$ cat config.mk
export PLATFORM = asap7
export DESIGN_NAME = imem_port_arbiter
export DESIGN_NICKNAME = d
export VERILOG_FILES = /design/src/rtl/imem_arb_pkg.sv /design/src/rtl/imem_arb_stats.sv /design/src/rtl/imem_port_arbiter.sv
export SDC_FILE = /design/constraint.sdc
export NUM_CORES = 1
export LEC_CHECK = 0
export ABC_AREA = 0
export BUFFER_PORTS_ARGS = -buffer_cell BUFx3_ASAP7_75t_R
export CORE_MARGIN = 1.5
export CORE_UTILIZATION = 34
export CORNER = TC
export DETAILED_ROUTE_END_ITERATION = 16
export GPL_TIMING_DRIVEN = 0
export PLACE_DENSITY = 0.92
export SLEW_MARGIN = 10
export SYNTH_ARGS = -nofsm -noshare
export SYNTH_HDL_FRONTEND = slang
export SYNTH_SLANG_ARGS = --single-unit
$ cat constraint.sdc
# times in ps, capacitances in fF
create_clock -name clk -period 560 [get_ports clk]
set_input_delay 0 -clock clk [delete_from_list [all_inputs] [get_ports clk]]
set_output_delay 0 -clock clk [all_outputs]
set_load 2 [all_outputs]
$ cat src/rtl/imem_arb_pkg.sv
// imem_arb_pkg: shared state encoding, width defaults and HALT-entry policy for the imem port arbiter
package imem_arb_pkg;
  localparam int ADDR_W_DEF = 8;
  localparam int DATA_W_DEF = 32;
  typedef enum logic [1:0] {RUN, HOST, HALT} state_t;
  // A fresh host_req meeting halt_req in RUN is not granted there; HALT is entered first and serves it
  localparam bit HALT_BEFORE_GRANT = 1'b1;
endpackage

$ cat src/rtl/imem_arb_stats.sv
// imem_arb_stats: fetch/stall cycle counters for the imem port arbiter
// Ports: clk, clrn (async active-low reset), cpu_stall, cpu_rstn (observed CPU handshake),
//        fetch_cnt (cycles delivering an instruction), stall_cnt (cycles the running CPU is held).
module imem_arb_stats (
  input  logic        clk,
  input  logic        clrn,
  input  logic        cpu_stall,
  input  logic        cpu_rstn,
  output logic [31:0] fetch_cnt,
  output logic [31:0] stall_cnt
);
  always_ff @(posedge clk or negedge clrn)
    if (!clrn) begin
      fetch_cnt <= '0;
      stall_cnt <= '0;
    end else begin
      fetch_cnt <= fetch_cnt + 32'(cpu_rstn && !cpu_stall);
      stall_cnt <= stall_cnt + 32'(cpu_rstn && cpu_stall);
    end
endmodule

$ cat src/rtl/imem_port_arbiter.sv
// imem_port_arbiter: shares one instruction block-memory port between the CPU fetch path and a host
// Ports: clk, clrn (async active-low reset); cpu_addr/cpu_inst/cpu_stall/cpu_rstn (CPU fetch side);
//        halt_req/halted (host halt control); host_req/host_we/host_addr/host_wdata/host_ack/host_rdata
//        (host access); mem_we/mem_addr/mem_din/mem_dout (block memory, one-cycle registered read).
// Optional: define IMEM_ARB_STATS_EN to add fetch_cnt/stall_cnt outputs.
module imem_port_arbiter
  import imem_arb_pkg::*;
#(
  parameter int ADDR_W = ADDR_W_DEF,
  parameter int DATA_W = DATA_W_DEF
) (
  input  logic              clk,
  input  logic              clrn,
  input  logic [ADDR_W-1:0] cpu_addr,
  output logic [DATA_W-1:0] cpu_inst,
  output logic              cpu_stall,
  output logic              cpu_rstn,
  input  logic              halt_req,
  output logic              halted,
  input  logic              host_req,
  input  logic              host_we,
  input  logic [ADDR_W-1:0] host_addr,
  input  logic [DATA_W-1:0] host_wdata,
  output logic              host_ack,
  output logic [DATA_W-1:0] host_rdata,
  output logic              mem_we,
  output logic [ADDR_W-1:0] mem_addr,
  output logic [DATA_W-1:0] mem_din,
  input  logic [DATA_W-1:0] mem_dout
`ifdef IMEM_ARB_STATS_EN
  ,
  output logic [31:0]       fetch_cnt,
  output logic [31:0]       stall_cnt
`endif
);
  state_t state, state_nx;
  logic grant, fetch, ack_q, fetch_q;
  logic [ADDR_W-1:0] addr_q;
  always_ff @(posedge clk or negedge clrn)
    if (!clrn) begin
      state    <= RUN;
      ack_q    <= 1'b0;
      fetch_q  <= 1'b0;
      addr_q   <= '0;
      cpu_rstn <= 1'b0;
    end else begin
      state    <= state_nx;
      ack_q    <= grant;
      fetch_q  <= fetch;
      addr_q   <= cpu_addr;
      cpu_rstn <= state_nx != HALT;
    end
  // HALT is left only once the last granted access has been acked
  always_comb
    state_nx = state == RUN  ? (grant ? HOST : halt_req ? HALT : RUN) :
               state == HOST ? (halt_req ? HALT : RUN) :
               (halt_req || ack_q) ? HALT : RUN;
  // clrn gates the grant so a request presented during reset cannot write memory.
  // A granted cycle stalls the CPU even when cpu_inst is valid: consuming it would move the PC into a
  // cycle with no fetch behind it, and a host write may be replacing the word being fetched.
  always_comb begin
    grant      = clrn && host_req && (state == HALT ? halt_req : state == RUN && !(HALT_BEFORE_GRANT && halt_req));
    fetch      = !grant && state != HALT;
    mem_addr   = grant ? host_addr : cpu_addr;
    mem_we     = grant && host_we;
    mem_din    = host_wdata;
    host_ack   = ack_q;
    host_rdata = mem_dout;
    cpu_inst   = mem_dout;
    cpu_stall  = grant || !(fetch_q && addr_q == cpu_addr);
    halted     = state == HALT;
  end
`ifdef IMEM_ARB_STATS_EN
  imem_arb_stats u_stats (
    .clk       (clk),
    .clrn      (clrn),
    .cpu_stall (cpu_stall),
    .cpu_rstn  (cpu_rstn),
    .fetch_cnt (fetch_cnt),
    .stall_cnt (stall_cnt)
  );
`endif
endmodule

==> impl_metrics.tcl, run 1 <==
set metrics [dict create \
    cts-root-buf "BUFx2" \
    fmax_mhz 3460 \
    io_buffers 129 \
    synth_top_area_share_pct 43.2 \
    cp-end-kind "output port" \
    ys_types 16 \
    die_x_um 9.90 \
    power_density_mw_per_mm2 2970 \
    synth_seq_area_share_pct 30.4 \
    synth.area.top_cells "BUFx2 (43%), DFFASRHQNx1 (30%), XNOR2x2 (6.9%), AND3x1 (5.9%), AO21x1 (5.4%)" \
    vias_per_cell 5.13 \
    synthToLayoutAreaGrowth_pct 96.8 \
    seqCellArea_um2 4.93 \
    drt_iter0_drc 9 \
    grt_pass1_vias 2025 \
    hpwl_um 618 \
    vdd_drop_max_v 0.000750 \
    synth_seq_cells 13 \
    ys_async_sr_fraction_pct 100 \
    cts_inserted_buffers 3 \
    cts.clk_slew.worst_paths_ps 24 \
    syn_area_um2 16.2 \
    maxCapViolCount 0 \
    clkPwrFrac_pct 16.9 \
    cp.arrival_ps 289 \
    placed_area_um2 29.5 \
    grt_start_max_net_pins 14 \
    multi_input_area_um2 3.85 \
    dr.pass1.iters 2 \
    status "finished clean" \
    clk_latency_ps 41 \
    wl_per_cell_um 1.89 \
    yosysMostFrequentCell "BUFx2" \
    place.gp.congestion 0.508 \
    critPathKind "reg2out" \
    worst_pin_slew_ps 56.0 \
    nNetsFinal 412 \
    io_pins 194 \
    r2r_cells 4 \
    finClkSkew_ps 2.68 \
    nFillCells 270 \
    r2r_slack_ps 345 \
    die_h_um 9.90 \
    r2r-start "state[1]" \
    clock-sinks 13 \
    synth_flop_cell "DFFASRHQNx1" \
    switchingPower_uw 31.1 \
    diodes 0 \
    gr-total-overflow 0 \
    min_period_ps 289 \
    vias 1929 \
    hold_violations 0 \
    critPathMaxFanout 10 \
    core_area_um2 46.3 \
    placed_cells 343 \
    start_util_pct 35.0 \
    drive_gt1_share_pct 83.1 \
    antenna_left 0 \
    cts_htree_levels 1 \
    wl_um 709 \
    p_comb_share_pct 58.6 \
    cts_buffer_depth 2 \
    switching_share_pct 32.9 \
    static-leakage-power_nw 28.0 \
    finalSetupTns_ps 0 \
    start_kind "flop" \
    yosys_warnings 1 \
    cp.required_ps 560 \
    syn_inst 152 \
    r2r-end "state[0]" \
    hold_slack_ps 4.99 \
    min_path_type "in2async" \
    slew_headroom_pct 82.5 \
    final_cells 376 \
    cts_tree "built" \
    dieArea_um2 98.0 \
    post_cts_resized 0 \
    post-route-drc-count 0 \
    yosysTopAreaCell "BUFx2" \
    p_int_uw 63.5 \
    synth_commonest_cells "BUFx2 (96), DFFASRHQNx1 (13), AND3x1 (11)" \
    rsz0062_at_grt "no" \
    track_usage_pct 8.41 \
    finalCritPeriodShare_pct 51.7 \
    grt_pass1_wl_um 1050 \
    seqPwrFrac_pct 24.5 \
    stdcell_area_um2 31.9 \
    avgSynthCellArea_um2 0.107 \
    setup_viol 0 \
    rows 25 \
    maxSlewViolCount 0 \
]
worst max-delay path: stages, from the launching register on:
cell and delay [ps]:
DFFASRHQNx1 70, XOR2x2 47, NAND2x2 38, INVx6 13, OR5x2 50, BUFx3 22
per-stage QoR:
step                power, mW  setup slack [ps]  utilization [%]
global route           0.0984               261             68.9
finish                 0.0947               271             68.9
global placement       0.0757               323             63.7
CTS                    0.0954               272             68.9
detailed placement     0.0763               323             63.7
floorplan              0.0506               356                -
state kept, by name, summed over array words and instances (netlist names):
name / cells
cpu_rstn: 1
fetch_q: 1
state: 2
addr_q: 8
host_ack: 1
worst max path at each step:
stage	depth (start not counted)	from	slack [ps]	endpoint
2_1_floorplan	4	state[1]	356	cpu_stall
3_3_place_gp	5	state[1]	323	cpu_stall
3_5_place_dp	5	state[1]	323	cpu_stall
4_1_cts	5	state[1]	272	cpu_stall
5_1_grt	5	state[1]	261	cpu_stall
6_report	5	state[1]	271	cpu_stall
cells in the final DEF (no fill, tap or decap):
| master | count |
|---|---|
| XOR2x2 | 1 |
| XNOR2x2 | 7 |
| AO21x1 | 10 |
| NOR2x1 | 2 |
| INVx6 | 1 |
| OR4x1 | 1 |
| AND2x2 | 1 |
| BUFx2 | 129 |
| OR3x1 | 1 |
| OR5x2 | 1 |
| BUFx3 | 130 |
| NAND2x2 | 1 |
| DFFASRHQNx1 | 13 |
| INVx1 | 4 |
| TIEHIx1 | 13 |
| AND3x1 | 11 |
logic make-up after synthesis:
logic type      count (synthesis)  share of synthesized area (%)
compound gates                 10                           5.40
flops                          13                           30.4
xor+xnor                        8                           7.92
simple gates                   18                           10.4
buf+inv                       102                           45.5
other cells                     1                          0.270
routing by layer:
metal,wire length (um),part of all wire [%],GRT usage [%]
M5,106,15,6.51
M6,0,0,0
M3,298,42,16.6
M7,0,0,0
M2,182,26,11.8
M4,121,17,6.94
power by group through the flow:
stage	Clock [mW]	Sequential [mW]	Combinational (mW)
global placement	0	0.0237	0.0520
global route	0.0174	0.0233	0.0577
CTS	0.0162	0.0232	0.0560
detailed placement	0	0.0238	0.0525
floorplan	0	0.0237	0.0269
finish	0.0160	0.0232	0.0555
what timing repair did:
item / CTS / global route
endpoints found under the hold margin: 23 / 0
hold buffers: 29 / 0
setup buffers: 0 / 0
final cells by class:
type,instances,share of cell area [%]
Clock buffer,4,0.915
Tie cell,13,1.78
Sequential cell,13,15.5
Multi-Input combinational cell,36,12.1
Tap cell,50,4.57
Timing Repair Buffer,158,42.0
Inverter,5,0.915
Buffer,97,22.2
(Power assumes the default switching activity.)
==> run 2, diff against run 1 <==
--- a/config.mk
+++ b/config.mk
@@ -5,14 +5,14 @@
 export SDC_FILE = /design/constraint.sdc
 export NUM_CORES = 1
 export LEC_CHECK = 0
-export ABC_AREA = 0
+export ABC_AREA = 1
 export BUFFER_PORTS_ARGS = -buffer_cell BUFx3_ASAP7_75t_R
 export CORE_MARGIN = 1.5
 export CORE_UTILIZATION = 34
 export CORNER = TC
 export DETAILED_ROUTE_END_ITERATION = 16
 export GPL_TIMING_DRIVEN = 0
-export PLACE_DENSITY = 0.92
+export PLACE_DENSITY = 0.87
 export SLEW_MARGIN = 10
 export SYNTH_ARGS = -nofsm -noshare
 export SYNTH_HDL_FRONTEND = slang
==> constraint.sdc (replaced) <==
# times in ps, capacitances in fF
create_clock -name clk -period 270 [get_ports clk]
set_input_delay 0 -clock clk [delete_from_list [all_inputs] [get_ports clk]]
set_output_delay 0 -clock clk [all_outputs]
set_load 2 [all_outputs]
==> run 2 against run 1 <==
Effect of this change:
- cell area up 8.6%
- final cell count up 7.2%
- clock power up 110%
- core utilization down 4.7 points
- sequential power up 110%
- clock skew down 2.5 ps
- via count up 3.3%
- first-iteration DRC count up 78%
- count of clock-buffer cells in the layout unchanged
- register-to-register slack worse by 280 ps
- critical path depth up 2
- largest power group unchanged
==> impl_metrics.tcl, run 2 <==
set metrics [dict create \
    hpwl_um 618 \
    wl_per_cell_um 1.71 \
    largest_reg_flops 8 \
    cp_common_cell "OAI21x1" \
    power_uw 202 \
    wl_m2_um 183 \
    synth-xor-area-share_pct 1.70 \
    yosysMostFrequentCell "BUFx2" \
    critPathKind "reg2out" \
    post_cts_resized 0 \
    synth_commonest_cells "BUFx2 (96), DFFASRHQNx1 (13), INVx1 (13)" \
    synth_top_area_share_pct 37.2 \
    maxCapViolCount 0 \
    cts_htree_levels 1 \
    post-route-drc-count 0 \
    final_util_pct 64.2 \
    power_density_mw_per_mm2 5830 \
    synth_compound_area_share_pct 7.44 \
    drt_iter0_drc 16 \
    grt_pass1_vias 2072 \
    path_delay_family "flip-flops" \
    cp.arrival_ps 253 \
    dieArea_um2 109 \
    cp_num_buf_inv 2 \
    avgSynthCellArea_um2 0.108 \
    slew_headroom_pct 81.6 \
    vdd_drop_max_v 0.00164 \
    clk_latency_ps 40 \
    io_pins 194 \
    nFillCells 302 \
    finClkSkew_ps 0.168 \
    placed_cells 370 \
    rsz0062_at_grt "no" \
    diodes 0 \
    wl_m3_um 284 \
    cts_buffer_depth 2 \
    vias_per_cell 4.95 \
    min_path_type "in2async" \
    synth_adder_area_share_pct 0 \
    maxSlewViolCount 0 \
    synth_comb_area_leader "buffers and inverters" \
    die_h_um 10.4 \
    track_usage_pct 7.39 \
    worst_pin_slew_ps 58.9 \
    critical_path.max_stage_delay_ps 67 \
    critPathMaxFanout 10 \
    switching_share_pct 34.6 \
    wl_m4_um 119 \
    cp.required_ps 270 \
    largestRegisters "addr_q: 8 flops, state: 2 flops" \
    static-leakage-power_nw 30.6 \
    die_x_um 10.4 \
    synth_seq_area_share_pct 26.2 \
    grt_start_max_net_pins 14 \
    synth_flop_cell "DFFASRHQNx1" \
    cts.clk_slew.worst_paths_ps 24 \
    clkPwrFrac_pct 16.3 \
    cts_tree "built" \
    wl_um 690 \
    top_register "addr_q" \
    status "finished clean" \
    yosysTopAreaCell "BUFx2" \
    synthToLayoutAreaGrowth_pct 83.9 \
    antenna_left 0 \
    seqPwrFrac_pct 24.0 \
    clock-sinks 13 \
    cts_inserted_buffers 3 \
    start_kind "flop" \
    vias 1993 \
    dr.pass1.iters 2 \
    rows 27 \
    core_area_um2 53.9 \
    crit_path_cell_trace "AND2x2 > OAI21x1 > NOR2x2 > BUFx12f > NAND2x2 > OAI21x1 > BUFx3" \
    fmax_mhz 3950 \
    mostFrequentLayoutCells "BUFx2 (129), BUFx3 (129), INVx1 (13), DFFASRHQNx1 (13), TIEHIx1 (13)" \
    finalCritPeriodShare_pct 93.7 \
    cp-end-kind "output port" \
    final_cells 403 \
    setup_viol 0 \
    ys_types 21 \
    syn_area_um2 18.8 \
    min_period_ps 253 \
    drive_gt1_share_pct 80.8 \
    syn_inst 175 \
    slowest_stage "DFFASRHQNx1" \
    p_int_uw 132 \
    synth_seq_cells 13 \
    yosys_warnings 1 \
    nNetsFinal 435 \
    hold_violations 0 \
    start_util_pct 34.9 \
    gr-total-overflow 0 \
    synth_simple_gate_area_share_pct 21.8 \
    synth.area.top_cells "BUFx2 (37%), DFFASRHQNx1 (26%), NAND2x2 (6.2%), OAI21x1 (5.6%), NOR2x1 (3.7%)" \
    ys_async_sr_fraction_pct 100 \
    p_comb_share_pct 59.7 \
    cts-root-buf "BUFx2" \
    io_buffers 129 \
    finalSetupTns_ps 0 \
    grt_pass1_wl_um 1020 \
    switchingPower_uw 69.9 \
    place.gp.congestion 0.535 \
]
-- run 2: cell type report --
cell class | instances | area [um2] | area share [%]
Timing Repair Buffer | 158 | 13.4 | 38.7
Buffer | 98 | 7.41 | 21.4
Multi-Input combinational cell | 49 | 5.82 | 16.8
Sequential cell | 13 | 4.93 | 14.2
Tap cell | 54 | 1.57 | 4.55
Inverter | 14 | 0.627 | 1.81
Tie cell | 13 | 0.569 | 1.64
Clock buffer | 4 | 0.292 | 0.842
-- run 2: metrics by stage --
step | area [um2] | setup WS [ps] | hold slack (ps)
finish | 34.6 | 17.1 | 7.44
detailed placement | 32.2 | 64.2 | 1.67
floorplan | 19.3 | 77.3 | -21.2
global route | 34.6 | 6.64 | 8.25
global placement | 32.2 | 67.0 | 1.10
CTS | 34.6 | 14.8 | 5.96
-- run 2: repair_timing --
action,4_1_cts,5_1_grt
setup buffers,0,0
hold endpoints to repair,23,0
hold buffers,29,0
-- run 2: kinds of logic (layout without fill, tap and decap cells) --
| kind of cell | count (synthesis) | after routing |
|---|---|---|
| buffers and inverters | 112 | 274 |
| AO/OA/AOI/OAI | 12 | 12 |
| AND/OR/NAND/NOR | 35 | 35 |
| other | 1 | 13 |
| flip-flops | 13 | 13 |
| XOR/XNOR | 2 | 2 |
-- run 2: tightest hold or removal path: stages --
cell and delay [ps]:
BUFx2 13, BUFx2 16, BUFx3 17, BUFx2 36
-- run 2: power by group through the flow --
stage                     Combinational, mW  Sequential, mW  Clock [mW]
after global placement                0.113          0.0495           0
after detailed placement              0.115          0.0497           0
after floorplan                      0.0605          0.0495           0
final                                 0.120          0.0485      0.0328
after global routing                  0.126          0.0486      0.0352
after CTS                             0.122          0.0484      0.0337
-- run 2: worst paths after layout --
| path | from | end | slack, ps | cells after the start |
|---|---|---|---|---|
| setup / recovery | state[1] | mem_addr[1] | 17 | 7 |
| hold / removal | clrn | addr_q[4] | 7 | 4 |
| setup reg to reg | state[1] | state[0] | 69 | 6 |
| hold reg to reg | host_ack | state[1] | 72 | 2 |
| max in group asynchronous | clrn | state[1] | 241 | 4 |
| min in group clk | cpu_addr[5] | addr_q[5] | 8 | 4 |
-- run 2: layer usage --
layer / GRT usage (%) / vias up / part of all wire, %
M4: 6.43 / 108 / 17
M6: 0 / 0 / 0
M5: 6.12 / 0 / 15
M1: - / 762 / -
M7: 0 / - / 0
M3: 13.7 / 225 / 41
M2: 10.7 / 898 / 27
==> run 3, diff against run 2 <==
--- a/config.mk
+++ b/config.mk
@@ -10,6 +10,7 @@
 export CORE_MARGIN = 1.5
 export CORE_UTILIZATION = 34
 export CORNER = TC
+export CTS_BUF_LIST = BUFx16f_ASAP7_75t_R
 export DETAILED_ROUTE_END_ITERATION = 16
 export GPL_TIMING_DRIVEN = 0
 export PLACE_DENSITY = 0.87
==> run 3 against run 2 <==
Effect of this change:
- sequential cell count did not move
- first-iteration DRC count is 75% lower
- fmax grew 4.1%
- sequential share of layout area about the same
- core utilization hardly changed
- worst hold slack worse by 4.6 ps
- register-to-register slack about the same
- count of clock-buffer cells in the layout is 1 lower
- wire length fell by 2.6%
==> impl_metrics.tcl, run 3 (synthesized netlist as in run 2, its figures left out) <==
set metrics [dict create \
    hold_path_end "addr_q[5]" \
    cts.clk_slew.worst_paths_ps 8 \
    post-route-drc-count 0 \
    status "finished clean" \
    placed_area_um2 32.2 \
    maxSlewViolCount 0 \
    crit_path_cell_trace "AND2x2 > OAI21x1 > NOR2x2 > BUFx12f > NAND2x2 > OAI21x1 > BUFx3" \
    finalSetupTns_ps 0 \
    seqCellArea_um2 4.93 \
    cp.depth 7 \
    grt_pass1_wl_um 1000 \
    grt_pass1_vias 2023 \
    finalCritPeriodShare_pct 90.0 \
    wl_um 672 \
    r2r-end "state[0]" \
    finClkSkew_ps 0.206 \
    power_density_mw_per_mm2 7760 \
    wl_m2_um 177 \
    cp_num_buf_inv 2 \
    die_x_um 10.4 \
    path_delay_family "simple AND/OR/NAND/NOR gates" \
    cts_inserted_buffers 3 \
    core_area_um2 53.9 \
    min_path_type "in2reg" \
    cp.required_ps 270 \
    slew_headroom_pct 81.9 \
    cts_buffer_depth 2 \
    largest_reg_flops 8 \
    r2r-start "state[1]" \
    nFillCells 313 \
    post_cts_resized 0 \
    drive_gt1_share_pct 79.9 \
    hold_depth 3 \
    slowest_stage "DFFASRHQNx1" \
    vias_per_cell 4.94 \
    io_buffers 129 \
    cts-root-buf "BUFx16f" \
    dieArea_um2 109 \
    vdd_drop_max_v 0.00284 \
    io_pins 194 \
    wl_m4_um 120 \
    track_usage_pct 7.23 \
    die_h_um 10.4 \
    largestRegisters "addr_q: 8 flops, state: 2 flops" \
    top_register "addr_q" \
    wl_m3_um 275 \
    clk_latency_ps 35 \
    min_period_ps 243 \
    cp.arrival_ps 243 \
    synthToLayoutAreaGrowth_pct 83.8 \
    setup_viol 0 \
    cts_tree "built" \
    maxCapViolCount 0 \
    fmax_mhz 4120 \
    wl_per_cell_um 1.71 \
    worst_pin_slew_ps 58.0 \
    r2r_cells 6 \
    clock-sinks 13 \
    vias 1941 \
    r2r_slack_ps 70 \
    cp-end-kind "output port" \
    critical_path.max_stage_delay_ps 62 \
    post-cts-setup-buffers 0 \
    multi_input_area_um2 5.82 \
    start_kind "flop" \
    rows 27 \
    power_uw 269 \
    final_common_cell "BUFx3" \
    cp_common_cell "OAI21x1" \
    hpwl_um 618 \
    hold_violations 0 \
    critPathMaxFanout 10 \
    nNetsFinal 425 \
    start_util_pct 34.9 \
    mostFrequentLayoutCells "BUFx3 (129), BUFx2 (115), INVx1 (14)" \
    static-leakage-power_nw 31.2 \
    diodes 0 \
    dr.pass1.iters 2 \
    critPathKind "reg2out" \
    stdcell_area_um2 34.6 \
    drt_iter0_drc 4 \
    antenna_left 0 \
    gr-total-overflow 0 \
    place.gp.congestion 0.535 \
    cts_htree_levels 1 \
    rsz0062_at_grt "no" \
    hold_path.startpoint "cpu_addr[5]" \
    grt_start_max_net_pins 14 \
]
==> run 3: cell count changes in the layout (fill, tap and decap cells not counted), sizes merged <==
| cell | previous run | this run |
|---|---|---|
| INV | 14 | 15 |
| BUF | 260 | 249 |
==> run 3: per-stage QoR <==
stage	hold WS, ps	setup WS, ps	utilization, %	cells
after CTS	2.34	25.5	64.2	393
after global routing	3.22	19.3	64.2	393
after detailed placement	1.67	64.2	59.7	370
after floorplan	-21.2	77.3	-	187
final	2.86	27.1	64.2	393
after global placement	1.10	67.0	59.7	370
==> run 3: worst reg2reg max path: cells and delay by family (launching register included) <==
kind          cells  stage delay, ps
buf+inv           2              41
simple gates      4              81
flops             1              62
==> run 3: worst max path at each step <==
stage,start,endpoint
2_1_floorplan,state[1],state[0]
3_3_place_gp,state[1],mem_addr[3]
3_5_place_dp,state[1],mem_addr[1]
4_1_cts,state[1],mem_addr[1]
5_1_grt,state[1],mem_addr[1]
6_report,state[1],mem_addr[1]
==> run 3: per-layer routing <==
metal | track usage, % | share of wire, % | vias up
M4 | 6.68 | 18 | 106
M3 | 13.3 | 41 | 225
M5 | 5.78 | 15 | 0
M6 | 0 | 0 | 0
M2 | 10.4 | 26 | 868
M1 | - | - | 742
M7 | 0 | 0 | -
==> run 3: final cells by class <==
| class | count | area share, % |
|---|---|---|
| multi-input combinational | 49 | 16.8 |
| clock inverter | 1 | 0.126 |
| tap | 54 | 4.55 |
| timing repair buffer | 148 | 36.6 |
| buffer | 98 | 21.4 |
| sequential | 13 | 14.2 |
| tie | 13 | 1.64 |
| clock buffer | 3 | 2.78 |
| inverter | 14 | 1.81 |
==> run 3: timing repair <==
| action | CTS | global route |
|---|---|---|
| hold endpoints to repair | 23 | 0 |
| hold buffers | 19 | 0 |
| setup endpoints to repair | 0 | 0 |
==> run 3: power breakdown <==
group / internal (mW) / switching [mW]
Combinational: 0.0685 / 0.0494
Sequential: 0.0471 / 0.00199
Clock: 0.0773 / 0.0242
